## config.mk

```make
export PLATFORM = asap7
export DESIGN_NAME = lsu_ld_engine
export DESIGN_NICKNAME = d
export VERILOG_FILES = /design/src/rtl/lsu_ld_engine.sv
export SDC_FILE = /design/constraint.sdc
export NUM_CORES = 1
export LEC_CHECK = 0
export ABC_AREA = 1
export BUFFER_PORTS_ARGS = -buffer_cell BUFx2_ASAP7_75t_R
export CORE_ASPECT_RATIO = 0.6
export CORE_UTILIZATION = 30
export CORNER = BC
export DETAILED_ROUTE_END_ITERATION = 8
export HOLD_SLACK_MARGIN = 3.0
export SLEW_MARGIN = 20
export SYNTH_ARGS = -nofsm -noshare
export SYNTH_HDL_FRONTEND = slang
export SYNTH_SLANG_ARGS = --single-unit
```

## constraint.sdc

```tcl
# times in ps, capacitances in fF
create_clock -name clk -period 605 [get_ports clk]
set_input_delay 30.25 -clock clk [delete_from_list [all_inputs] [get_ports clk]]
set_output_delay 30.25 -clock clk [all_outputs]
set_load 1 [all_outputs]
```

## src/rtl/lsu_ld_engine.sv

```systemverilog
// rtl/lsu_ld_engine.sv - strided AXI read load engine writing returned beats into on-chip SRAM
module lsu_ld_engine #(
    parameter int AXI_DW  = 32,
    parameter int SRAM_AW = 8,
    parameter int ID_W    = 8,
    parameter int MAX_OUT = 4,
    parameter int NUM_W   = 4
) (
    input  logic               clk,
    input  logic               rst_n,

    input  logic               cmd_vld,
    output logic               cmd_rdy,
    input  logic [ID_W-1:0]    cmd_id,
    input  logic [30:0]        cmd_dram_addr,
    input  logic [7:0]         cmd_len,
    input  logic [NUM_W-1:0]   cmd_num,
    input  logic [15:0]        cmd_str,
    input  logic [SRAM_AW-1:0] cmd_sram_addr,

    output logic [ID_W-1:0]    axi_arid,
    output logic [30:0]        axi_araddr,
    output logic [7:0]         axi_arlen,
    output logic [2:0]         axi_arsize,
    output logic [1:0]         axi_arburst,
    output logic               axi_arvalid,
    input  logic               axi_arready,

    input  logic [ID_W-1:0]    axi_rid,
    input  logic [AXI_DW-1:0]  axi_rdata,
    input  logic [1:0]         axi_rresp,
    input  logic               axi_rlast,
    input  logic               axi_rvalid,
    output logic               axi_rready,

    output logic               sram_cen,
    output logic               sram_wen,
    output logic [SRAM_AW-1:0] sram_addr,
    output logic [AXI_DW-1:0]  sram_din,

    output logic               busy,
    output logic               done,
    output logic               err
);

    // Outstanding counter must hold the value MAX_OUT itself.
    localparam int OUT_W = $clog2(MAX_OUT + 1);

    localparam logic [1:0] S_IDLE  = 2'd0;
    localparam logic [1:0] S_ISSUE = 2'd1;
    localparam logic [1:0] S_DRAIN = 2'd2;

    localparam logic [2:0]       AR_SIZE = 3'($clog2(AXI_DW / 8));
    localparam logic [OUT_W-1:0] OUT_MAX = OUT_W'(MAX_OUT);

    logic [1:0]         state_q,   state_d;
    logic [ID_W-1:0]    id_q,      id_d;
    logic [30:0]        addr_q,    addr_d;
    logic [7:0]         len_q,     len_d;
    logic [NUM_W-1:0]   num_q,     num_d;
    logic [15:0]        str_q,     str_d;
    logic [NUM_W-1:0]   row_q,     row_d;
    logic [OUT_W-1:0]   out_q,     out_d;
    logic [SRAM_AW-1:0] wptr_q,    wptr_d;
    logic               err_q,     err_d;
    logic               done_q,    done_d;
    logic               wr_vld_q,  wr_vld_d;
    logic [SRAM_AW-1:0] wr_addr_q, wr_addr_d;
    logic [AXI_DW-1:0]  wr_data_q, wr_data_d;

    logic cmd_acc;
    logic ar_vld;
    logic ar_hs;
    logic r_rdy;
    logic r_match;
    logic r_end;

    // Handshake decode, counters, address stepping and next-state logic.
    always_comb begin
        cmd_acc = (state_q == S_IDLE) && cmd_vld;
        ar_vld  = (state_q == S_ISSUE) && (out_q < OUT_MAX);
        ar_hs   = ar_vld && axi_arready;
        r_rdy   = (state_q != S_IDLE);
        // Foreign-ID beats are consumed but never written or counted.
        r_match = axi_rvalid && r_rdy && (axi_rid == id_q);
        r_end   = r_match && axi_rlast && (out_q != '0);

        state_d   = state_q;
        id_d      = id_q;
        addr_d    = addr_q;
        len_d     = len_q;
        num_d     = num_q;
        str_d     = str_q;
        row_d     = row_q;
        out_d     = out_q;
        wptr_d    = wptr_q;
        err_d     = err_q;
        done_d    = 1'b0;
        wr_vld_d  = r_match;
        wr_addr_d = wr_addr_q;
        wr_data_d = wr_data_q;

        if (cmd_acc) begin
            id_d   = cmd_id;
            addr_d = cmd_dram_addr;
            len_d  = cmd_len;
            num_d  = cmd_num;
            str_d  = cmd_str;
            row_d  = '0;
            out_d  = '0;
            wptr_d = cmd_sram_addr;
            err_d  = 1'b0;
        end

        // Row address advances only on a handshake so the AR payload holds under backpressure.
        if (ar_hs) begin
            addr_d = addr_q + {15'b0, str_q};
            row_d  = row_q + NUM_W'(1);
        end

        case ({ar_hs, r_end})
            2'b10:   out_d = out_q + OUT_W'(1);
            2'b01:   out_d = out_q - OUT_W'(1);
            default: ;
        endcase

        if (r_match) begin
            wr_addr_d = wptr_q;
            wr_data_d = axi_rdata;
            wptr_d    = wptr_q + SRAM_AW'(1);
            if (axi_rresp != 2'b00) begin
                err_d = 1'b1;
            end
        end

        case (state_q)
            S_IDLE: begin
                if (cmd_acc) begin
                    state_d = S_ISSUE;
                end
            end
            S_ISSUE: begin
                if (ar_hs && (row_q == num_q)) begin
                    state_d = S_DRAIN;
                end
            end
            S_DRAIN: begin
                if (out_d == '0) begin
                    state_d = S_IDLE;
                    done_d  = 1'b1;
                end
            end
            default: state_d = S_IDLE;
        endcase
    end

    // State registers; reset returns every output to its idle value.
    always_ff @(posedge clk or posedge rst_n) begin
        if (rst_n) begin
            state_q   <= S_IDLE;
            id_q      <= '0;
            addr_q    <= '0;
            len_q     <= '0;
            num_q     <= '0;
            str_q     <= '0;
            row_q     <= '0;
            out_q     <= '0;
            wptr_q    <= '0;
            err_q     <= 1'b0;
            done_q    <= 1'b0;
            wr_vld_q  <= 1'b0;
            wr_addr_q <= '0;
            wr_data_q <= '0;
        end else begin
            state_q   <= state_d;
            id_q      <= id_d;
            addr_q    <= addr_d;
            len_q     <= len_d;
            num_q     <= num_d;
            str_q     <= str_d;
            row_q     <= row_d;
            out_q     <= out_d;
            wptr_q    <= wptr_d;
            err_q     <= err_d;
            done_q    <= done_d;
            wr_vld_q  <= wr_vld_d;
            wr_addr_q <= wr_addr_d;
            wr_data_q <= wr_data_d;
        end
    end

    assign cmd_rdy     = (state_q == S_IDLE);
    assign busy        = (state_q != S_IDLE);
    assign done        = done_q;
    assign err         = err_q;

    assign axi_arid    = id_q;
    assign axi_araddr  = addr_q;
    assign axi_arlen   = len_q;
    assign axi_arsize  = AR_SIZE;
    assign axi_arburst = 2'b01;
    assign axi_arvalid = ar_vld;
    assign axi_rready  = r_rdy;

    assign sram_cen    = wr_vld_q;
    assign sram_wen    = wr_vld_q;
    assign sram_addr   = wr_addr_q;
    assign sram_din    = wr_data_q;

endmodule

```

==> PnR_summary.wiki, run 1 <==
{| class="wikitable"
! Metric !! Value
|-
| Clock transition at the registers of the reported paths || 10 ps
|-
| Clock group share of total power || 19.4%
|-
| Starting DRT DRC Count || 183
|-
| Reg2Reg Launch Point || state_q[0]
|-
| Net switching share of the total power || 39.6%
|-
| Fraction of the yosys area taken by sequential cells || 43.9%
|-
| Post-synthesis async set-or-reset flop share || 100%
|-
| Number of detailed-routing iterations run before antenna repair || 4
|-
| Leakage Power || 83.0 nW
|-
| Sum of negative setup slack || 0 ps
|-
| Wire length of the first global-routing pass || 4400 µm
|-
| Total standard cell area after synthesis || 110 µm²
|-
| Number of input and output port buffers inserted || 217
|-
| Cell count after placement || 1,233
|-
| Routed via count || 9,157
|-
| Via count of the first global-routing pass || 8,738
|-
| Initial core utilization || 30.6%
|-
| Worst IR drop on VDD || 3980 µV
|-
| Class of the most critical hold timing path || in2async
|-
| Register cell area after layout || 48.1 µm²
|-
| Portion of total power attributed to combinational logic || 52.4%
|-
| Sum of M4 wire segment lengths after detailed routing || 248 µm
|-
| Critical Path Sink Type || register
|-
| Final estimated routing congestion in global placement || 0.541
|-
| Worst clock skew || 7.75 ps
|-
| Clock tree from TritonCTS || done
|-
| Peak clock frequency supported by timing || 3.03 GHz
|-
| Die Height || 16.8 µm
|-
| Primary FF master, synth || DFFASRHQNx1
|-
| DRT M2 WL || 1210 µm
|-
| Distinct cell type count after synthesis || 37
|-
| Sequential share of power || 28.2%
|-
| Post-Place Cell Area || 132 µm²
|-
| Number of sinks driven by the clock tree || 127
|-
| Synth Instances || 812
|-
| Setup repair after global routing missed its margin || false
|-
| Fill cell total of the finished layout || 1,840
|-
| Worst-Margin Slew || 204 ps
|-
| Number of levels the H-tree was split into || 4
|-
| Die extent in x || 26.7 µm
|-
| Power per cell area || 15,300 nW/µm²
|-
| # DRC || 0
|-
| Hold Fails Final Rpt || 0
|-
| Headroom to the max-slew limit || 36.3%
|-
| Layout-stage area growth over the synthesis result || 42.1%
|-
| Placeable Area || 359 µm²
|-
| Post-route design area || 156 µm²
|-
| Required time at the endpoint of the critical path || 648 ps
|-
| Largest driver fanout on the critical path || 52
|-
| Ports placed on the boundary || 223
|-
| Final Max Slew Viols || 0
|-
| Layout Nets || 1,486
|-
| Count of instances resized after the clock tree is built || 0
|-
| Power spent charging and discharging nets || 0.000945 W
|-
| Post-route clock period utilization || 54.5%
|-
| Max_cap viols || 0
|-
| Ratio of routed vias to standard cells || 6.18
|-
| Inserted Clock Buffers || 17
|-
| Mean cell area of the mapped netlist || 0.135 µm²
|-
| Routed wire length || 2850 µm
|-
| Pin count of the biggest net entering global routing || 78
|-
| Proportion of layout cells with a drive suffix above 1 || 41.3%
|-
| Post-DRT Antenna Nets || 0
|-
| Multi-input gate area || 52.0 µm²
|-
| Number of synthesized register bits || 127
|-
| Period minus WS final || 330 ps
|-
| DP Wirelength || 2060 µm
|-
| DIE AREA || 449 µm²
|-
| Root buf cell || BUFx8
|-
| Maximum clock path buffer count || 2
|-
| Total power || 0.00239 W
|-
| Final Instance Count excl. Fillers || 1,482
|-
| Kind of critical path || reg2reg
|-
| Yosys warnings || 1
|-
| Status || completed
|-
| Setup violations, final || 0
|-
| Core Rows || 54
|-
| Combined global-route utilization of all metal layers || 7.79%
|-
| Most common library cell in the layout ignoring fill and taps || BUFx2
|-
| Tightest hold margin || 3.99 ps
|-
| Number of antenna repair diodes || 0
|-
| Top library cells by usage in the layout, fill and taps aside || BUFx2 (434), INVx1 (149), TIEHIx1 (129)
|-
| Type of origin of the critical path || register
|-
| Insertion delay of the later-clocked pin in the worst-skew pair || 63 ps
|-
| Post-detailed-route wirelength per cell || 1.92 µm
|-
| Routed wl M3 || 1240 µm
|-
| Internal power component || 0.00144 W
|-
| GRT Residual Overflow || 0
|-
| Startpoint of the worst setup timing path || state_q[0]
|-
| Crit path DAT || 373 ps
|}
[final cells by class]
cell class	instances	share of cell area (%)
multi-input cells	491	33.3
well taps	108	2.02
inverters	153	4.34
tie cells	132	3.70
repair buffers	439	20.6
flip-flops and latches	127	30.9
clock buffers	18	3.55
clock inverters	14	1.59
[power groups by stage]
stage	clock network [W]	registers, W	logic [W]
5_1_grt	0.000482	0.000683	0.00132
3_5_place_dp	0	0.000678	0.00119
3_3_place_gp	0	0.000677	0.00118
4_1_cts	0.000471	0.000673	0.00126
6_report	0.000463	0.000672	0.00125
2_1_floorplan	0	0.000660	0.000979
[synth_stat cells, types with 2 or more instances]
cell type    count  area share (%)
AND2x2          22             1.8
AND3x1          18             1.4
AO21x1         115             9.2
AO221x1          9             1.2
AO32x1          16             1.7
AOI21x1         30             3.2
AOI22x1          5            0.66
BUFx2           39             2.6
DFFASRHQNx1    127              44
FAx1             2            0.37
INVx1          150             6.0
INVx2            3            0.16
MAJx2            6            0.72
NAND2x1         36             2.9
NAND2x2          6            0.80
NAND3x1         10             1.5
NOR2x1         112             8.9
NOR2x2           3            0.40
NOR3x1           2            0.29
OA21x2           5            0.47
OAI21x1         35             3.7
OAI22x1          2            0.27
OR2x2            3            0.24
XNOR2x2         16             2.3
XOR2x2          28             4.1
[metrics by stage]
step | utilization (%) | setup WS [ps]
after floorplan | - | 337
after global placement | 36.8 | 304
after detailed placement | 36.8 | 297
after CTS | 43.4 | 294
after global routing | 43.4 | 269
final | 43.4 | 275
[routing by layer]
metal | part of all wire [%] | global-route usage [%]
M6 | 0 | 0
M2 | 43 | 19.0
M3 | 44 | 13.8
M7 | 0 | 0
M4 | 8.7 | 2.97
M5 | 5.2 | 2.83
[flip-flops by register name, indices dropped and copies added (netlist names)]
signal and count:
axi_araddr 31, axi_arid 8, axi_arlen 8, done 1
err 1, num_q 4, out_q 3, row_q 4
sram_addr 8, sram_cen 1, sram_din 32, state_q 2
str_q 16, wptr_q 8
[worst max-delay path: stages (launching register included)]
cell and delay [ps]:
DFFASRHQNx1 56, NAND2x1 19, NAND2x1 14, NOR2x1 10, NAND3x1 20, NOR2x2 48, BUFx3 64, NOR2x1 14
AO21x1 14
[final timing paths]
path                       slack, ps  cells after the start            to
max reg2reg                      275                      8  sram_din[27]
max in group asynchronous        466                      3  sram_din[27]
min reg2reg                       40                      1  sram_addr[0]
min in group clk                   6                      4  sram_din[18]
min                                4                      2   axi_arid[7]
max                              275                      8  sram_din[27]
[kinds of logic after synthesis]
| family | share of synthesized area, % |
|---|---|
| fa+ha+maj | 1.09 |
| simple gates | 18.6 |
| compound gates | 21.1 |
| other cells | 0.0797 |
| buf+inv | 8.73 |
| flops | 43.9 |
| xor+xnor | 6.59 |
[repair_timing]
item	4_1_cts	5_1_grt
hold buffers	217	0
setup buffers	0	0
endpoints found under the hold margin	108	0
No activity file was read; power rests on OpenSTA's default activity.
==> inputs of run 2 (changes only) <==
==> constraint.sdc (replaced) <==
# times in ps, capacitances in fF
create_clock -name clk -period 345 [get_ports clk]
set_input_delay 17.25 -clock clk [delete_from_list [all_inputs] [get_ports clk]]
set_output_delay 17.25 -clock clk [all_outputs]
set_load 1 [all_outputs]
==> PnR_summary.wiki, run 2 (same netlist as run 1, synthesis figures left out) <==
{| class="wikitable"
! Metric !! Value
|-
| CP top delay family || simple AND/OR/NAND/NOR gates
|-
| Final Max Slew Viols || 0
|-
| Headroom to the max-slew limit || 31.6%
|-
| Inserted Clock Buffers || 17
|-
| Clock transition at the registers of the reported paths || 11 ps
|-
| Routed wire length || 3030 µm
|-
| Critical Path Sink Type || register
|-
| Register cell area after layout || 48.1 µm²
|-
| Count of instances resized after the clock tree is built || 0
|-
| Clock group share of total power || 18.6%
|-
| Number of levels the H-tree was split into || 4
|-
| Type of origin of the critical path || register
|-
| Most common library cell in the layout ignoring fill and taps || BUFx2
|-
| Ports placed on the boundary || 223
|-
| Clock tree from TritonCTS || done
|-
| Sequential share of power || 27.0%
|-
| Cell count after placement || 1,240
|-
| Setup violations, final || 0
|-
| Power spent charging and discharging nets || 0.00170 W
|-
| Post-DRT Antenna Nets || 0
|-
| Fill cell total of the finished layout || 1,847
|-
| Most repeated library cell on the critical path || NAND2x1
|-
| Via count of the first global-routing pass || 9,102
|-
| Core Rows || 54
|-
| Wire length of the first global-routing pass || 4590 µm
|-
| Internal power component || 0.00267 W
|-
| Worst-Margin Slew || 219 ps
|-
| Number of detailed-routing iterations run before antenna repair || 3
|-
| GRT Residual Overflow || 0
|-
| Routed via count || 9,850
|-
| Final Instance Count excl. Fillers || 1,607
|-
| Worst IR drop on VDD || 7830 µV
|-
| Proportion of layout cells with a drive suffix above 1 || 46.2%
|-
| Kind of critical path || reg2reg
|-
| M2 layer usage reported by global route || 18.7%
|-
| Post-route clock period utilization || 84.4%
|-
| Buffer and inverter count on the worst path || 1
|-
| Net switching share of the total power || 38.8%
|-
| Critical path's largest stage delay || 56 ps
|-
| Status || completed
|-
| Placeable Area || 359 µm²
|-
| Worst clock skew || 10.1 ps
|-
| Period minus WS final || 291 ps
|-
| Routing layer with the top usage in global route || M2
|-
| Top library cells by usage in the layout, fill and taps aside || BUFx2 (552), INVx1 (149), TIEHIx1 (129)
|-
| Layout-stage area growth over the synthesis result || 49.7%
|-
| Post-route design area || 164 µm²
|-
| Post-detailed-route wirelength per cell || 1.89 µm
|-
| Die Height || 16.8 µm
|-
| Maximum clock path buffer count || 2
|-
| Total power || 0.00436 W
|-
| Number of sinks driven by the clock tree || 127
|-
| Peak clock frequency supported by timing || 3.43 GHz
|-
| Initial core utilization || 30.6%
|-
| Sum of negative setup slack || 0 ps
|-
| Root buf cell || BUFx8
|-
| Combined global-route utilization of all metal layers || 8.19%
|-
| Power per cell area || 26,600 nW/µm²
|-
| Fraction of M3 tracks used by global routing || 15.4%
|-
| Ratio of routed vias to standard cells || 6.13
|-
| Pin count of the biggest net entering global routing || 68
|-
| Hold Fails Final Rpt || 0
|-
| Insertion delay of the later-clocked pin in the worst-skew pair || 64 ps
|-
| Largest register FFs || 32
|-
| Starting DRT DRC Count || 171
|-
| Portion of total power attributed to combinational logic || 54.4%
|-
| # DRC || 0
|-
| Class of the most critical hold timing path || in2reg
|-
| Layout Nets || 1,611
|-
| Crit path DAT || 338 ps
|-
| Die extent in x || 26.7 µm
|-
| DP Wirelength || 2120 µm
|-
| Global Route M4 Usage || 2.96%
|-
| Final estimated routing congestion in global placement || 0.547
|-
| Number of antenna repair diodes || 0
|-
| Post-Place Cell Area || 133 µm²
|-
| Largest driver fanout on the critical path || 5
|-
| Leakage Power || 90.5 nW
|-
| Max_cap viols || 0
|-
| Multi-input gate area || 52.0 µm²
|-
| Required time at the endpoint of the critical path || 391 ps
|-
| Setup repair after global routing missed its margin || false
|-
| Number of input and output port buffers inserted || 217
|-
| Cell Chain, Critical Path || NAND2x1 > NAND2x1 > NOR2x1 > NAND3x1 > NOR3x1 > NAND3x1 > FAx1 > INVx1 > OAI21x1 > NAND2x1 > NAND2x1 > AOI21x1 > OAI21x1
|-
| Critical Path Slowest Stage Cell || DFFASRHQNx1
|-
| DIE AREA || 449 µm²
|}
run 2: worst paths after layout:
kind                            slack, ps  depth (start not counted)       endpoint          from
worst max register to register         54                         13     state_q[1]    state_q[0]
min in group asynchronous               9                          5  axi_araddr[8]         rst_n
max in group asynchronous             252                          6      str_q[12]         rst_n
worst min register to register         40                          1   sram_addr[0]  sram_addr[0]
worst max-delay path                   54                         13     state_q[1]    state_q[0]
worst min-delay path                    3                          5       num_q[1]    cmd_num[1]
run 2: repair_timing:
item | CTS | global route
endpoints found under the hold margin | 142 | 51
setup buffers | 0 | 0
hold buffers | 255 | 80
run 2: per-stage QoR:
step / setup WS [ps] / hold slack [ps] / utilization, %
2_1_floorplan: 77.3 / 19.3 / -
3_3_place_gp: 65.5 / 32.0 / 37.0
3_5_place_dp: 59.8 / 31.7 / 37.0
4_1_cts: 52.2 / -24.8 / 44.1
5_1_grt: 41.6 / 2.76 / 45.7
6_report: 53.8 / 3.09 / 45.7
run 2: power groups by stage:
stage          clock [W]  sequential [W]  combinational [W]
3_5_place_dp           0         0.00118            0.00210
4_1_cts         0.000827         0.00118            0.00235
6_report        0.000814         0.00118            0.00237
5_1_grt         0.000846         0.00119            0.00249
2_1_floorplan          0         0.00116            0.00172
3_3_place_gp           0         0.00118            0.00209
run 2: layer usage:
metal | share of wire, % | wire length (µm)
M3 | 46 | 1390
M6 | 0 | 0
M5 | 5.3 | 162
M4 | 8.3 | 252
M7 | 0 | 0
M2 | 41 | 1230
run 2: worst reg2reg max path, stage delays in order, from the launching register on:
cell         delay, ps
DFFASRHQNx1         56
NAND2x1             19
NAND2x1             13
NOR2x1              10
NAND3x1             20
NOR3x1              19
NAND3x1             26
FAx1                44
INVx1               12
OAI21x1              8
NAND2x1             10
NAND2x1             17
AOI21x1             10
OAI21x1             10
run 2: final cells by class:
| type | instances | area share, % |
|---|---|---|
| multi-input combinational | 491 | 31.7 |
| sequential | 127 | 29.3 |
| timing repair buffer | 564 | 25.2 |
| inverter | 153 | 4.12 |
| clock buffer | 19 | 3.52 |
| tie | 132 | 3.52 |
| tap | 108 | 1.92 |
| clock inverter | 13 | 0.746 |
==> inputs of run 3 (changes only) <==
==> constraint.sdc (replaced) <==
# times in ps, capacitances in fF
create_clock -name clk -period 250 [get_ports clk]
set_input_delay 12.5 -clock clk [delete_from_list [all_inputs] [get_ports clk]]
set_output_delay 12.5 -clock clk [all_outputs]
set_load 1 [all_outputs]
==> PnR_summary.wiki, run 3 (same netlist as run 1, synthesis figures left out) <==
{| class="wikitable"
! Metric !! Value
|-
| DRT M2 WL || 1280 µm
|-
| GRT Residual Overflow || 0
|-
| Power spent charging and discharging nets || 0.00234 W
|-
| Status || finished with violations
|-
| Final estimated routing congestion in global placement || 0.543
|-
| Sum of negative setup slack || -2.96 ps
|-
| Most common library cell in the layout ignoring fill and taps || BUFx2
|-
| DP Wirelength || 2140 µm
|-
| Post-route clock period utilization || 101%
|-
| Sum of M4 wire segment lengths after detailed routing || 291 µm
|-
| # DRC || 0
|-
| Proportion of layout cells with a drive suffix above 1 || 50.2%
|-
| Internal power component || 0.00396 W
|-
| Largest driver fanout on the critical path || 3
|-
| Worst Min Path Start || cmd_str[11]
|-
| Period minus WS final || 253 ps
|-
| Ratio of routed vias to standard cells || 5.95
|-
| Setup violations, final || 1
|-
| Number of levels the H-tree was split into || 4
|-
| Hold path depth || 5
|-
| Critical Path Sink Type || register
|-
| Tightest hold margin || 2.81 ps
|-
| Setup slack of the critical path after layout || -2.96 ps
|-
| Reg2Reg Launch Point || axi_arid[3]
|-
| Top library cells by usage in the layout, fill and taps aside || BUFx2 (608), INVx1 (148), TIEHIx1 (129)
|-
| Routed via count || 10,200
|-
| R2R setup slack || -3 ps
|-
| Number of sinks driven by the clock tree || 127
|-
| Max_cap viols || 0
|-
| Layout-stage area growth over the synthesis result || 59.3%
|-
| Largest register FFs || 32
|-
| Layout Nets || 1,722
|-
| Placement-stage worst setup slack || -11.0 ps
|-
| Root buf cell || BUFx8
|-
| Post-detailed-route wirelength per cell || 1.85 µm
|-
| Violations in the final reports || negative setup slack
|-
| Setup repair after global routing missed its margin || true
|-
| Worst-Margin Slew || 125 ps
|-
| Number of detailed-routing iterations run before antenna repair || 4
|-
| Worst IR drop on VDD || 8160 µV
|-
| Initial core utilization || 30.6%
|-
| Kind of critical path || reg2reg
|-
| DIE AREA || 449 µm²
|-
| Clock transition at the registers of the reported paths || 9 ps
|-
| Total power || 0.00630 W
|-
| Type of origin of the critical path || register
|-
| Final Instance Count excl. Fillers || 1,716
|-
| Clock tree from TritonCTS || done
|-
| End of the worst hold path || str_q[11]
|-
| Die extent in x || 26.7 µm
|-
| Wire length of the first global-routing pass || 4520 µm
|-
| Via count of the first global-routing pass || 9,083
|-
| Routed wl M3 || 1440 µm
|-
| Cell count after placement || 1,281
|-
| Insertion delay of the later-clocked pin in the worst-skew pair || 61 ps
|-
| R2r endpoint || state_q[1]
|-
| Inserted Clock Buffers || 17
|-
| Starting DRT DRC Count || 193
|-
| Die Height || 16.8 µm
|-
| Core Rows || 54
|-
| Required time at the endpoint of the critical path || 293 ps
|-
| Class of the most critical hold timing path || in2reg
|-
| Portion of total power attributed to combinational logic || 56.7%
|-
| Leakage Power || 100 nW
|-
| Maximum clock path buffer count || 2
|-
| Final Max Slew Viols || 0
|-
| Hold Fails Final Rpt || 0
|-
| Routed wire length || 3180 µm
|-
| Number of input and output port buffers inserted || 217
|-
| Power per cell area || 36,000 nW/µm²
|-
| Worst r2r path cells || 12
|-
| Clock group share of total power || 18.4%
|-
| Sequential share of power || 24.9%
|-
| Headroom to the max-slew limit || 61.0%
|-
| Ports placed on the boundary || 223
|-
| Combined global-route utilization of all metal layers || 8.00%
|-
| Worst clock skew || 6.32 ps
|-
| Placeable Area || 359 µm²
|-
| Peak clock frequency supported by timing || 3.95 GHz
|-
| Net switching share of the total power || 37.1%
|-
| Crit path DAT || 296 ps
|-
| Post-DRT Antenna Nets || 0
|-
| Pin count of the biggest net entering global routing || 60
|-
| Number of antenna repair diodes || 0
|-
| Startpoint of the worst setup timing path || axi_arid[3]
|}
run 3: metal layers:
| metal | part of all wire [%] | vias up | global-route usage (%) |
|---|---|---|---|
| M7 | 0 | - | 0 |
| M6 | 0 | 2 | 0 |
| M5 | 5.1 | 4 | 3.13 |
| M4 | 9.2 | 176 | 3.19 |
| M3 | 45 | 561 | 14.5 |
| M2 | 40 | 5448 | 18.8 |
| M1 | - | 4013 | - |
run 3: worst max path at each step:
| stage | to | cells past startpoint |
|---|---|---|
| 2_1_floorplan | state_q[1] | 13 |
| 3_3_place_gp | state_q[1] | 12 |
| 3_5_place_dp | state_q[1] | 12 |
| 4_1_cts | state_q[1] | 13 |
| 5_1_grt | state_q[1] | 12 |
| 6_report | state_q[1] | 12 |
run 3: area by class of cell:
cell class                      instances  area (µm²)
Multi-Input combinational cell        491        52.3
Tie cell                              132        5.77
Fill cell                            1880         184
Tap cell                              108        3.15
Clock buffer                           27        7.03
Sequential cell                       127        48.1
Timing Repair Buffer                  675        51.4
Inverter                              153        6.78
Clock inverter                          3       0.219
run 3: repair_timing:
| action | CTS | global route |
|---|---|---|
| hold endpoints to repair | 136 | 92 |
| endpoints found under the setup margin | 10 | 41 |
| cloned | 0 | 2 |
| hold buffers | 264 | 125 |
| setup buffers | 1 | 13 |
| resized for setup | 4 | 7 |
| pin swaps | 1 | 10 |
run 3: power groups by stage:
stage               Combinational (W)  Sequential, W  Clock (W)
floorplan                     0.00237        0.00160          0
global placement              0.00312        0.00157          0
detailed placement            0.00313        0.00158          0
CTS                           0.00347        0.00157    0.00117
global route                  0.00374        0.00159    0.00120
finish                        0.00357        0.00157    0.00116
run 3: worst max-delay path, stage by stage (launching register included):
cell	delay [ps]
DFFASRHQNx1	46
XNOR2x2	24
NOR2x1	11
NAND2x2	16
NOR3x1	18
NAND3x2	20
FAx1	33
INVx1	11
OAI21x1	7
NAND2x1	10
NAND2x1	16
AOI21x1	10
OAI21x1	9
run 3: stage by stage:
stage	utilization [%]	instance area, µm²
CTS	45.6	164
global route	48.7	175
finish	48.7	175
detailed placement	38.2	137
global placement	38.2	137
floorplan	-	116
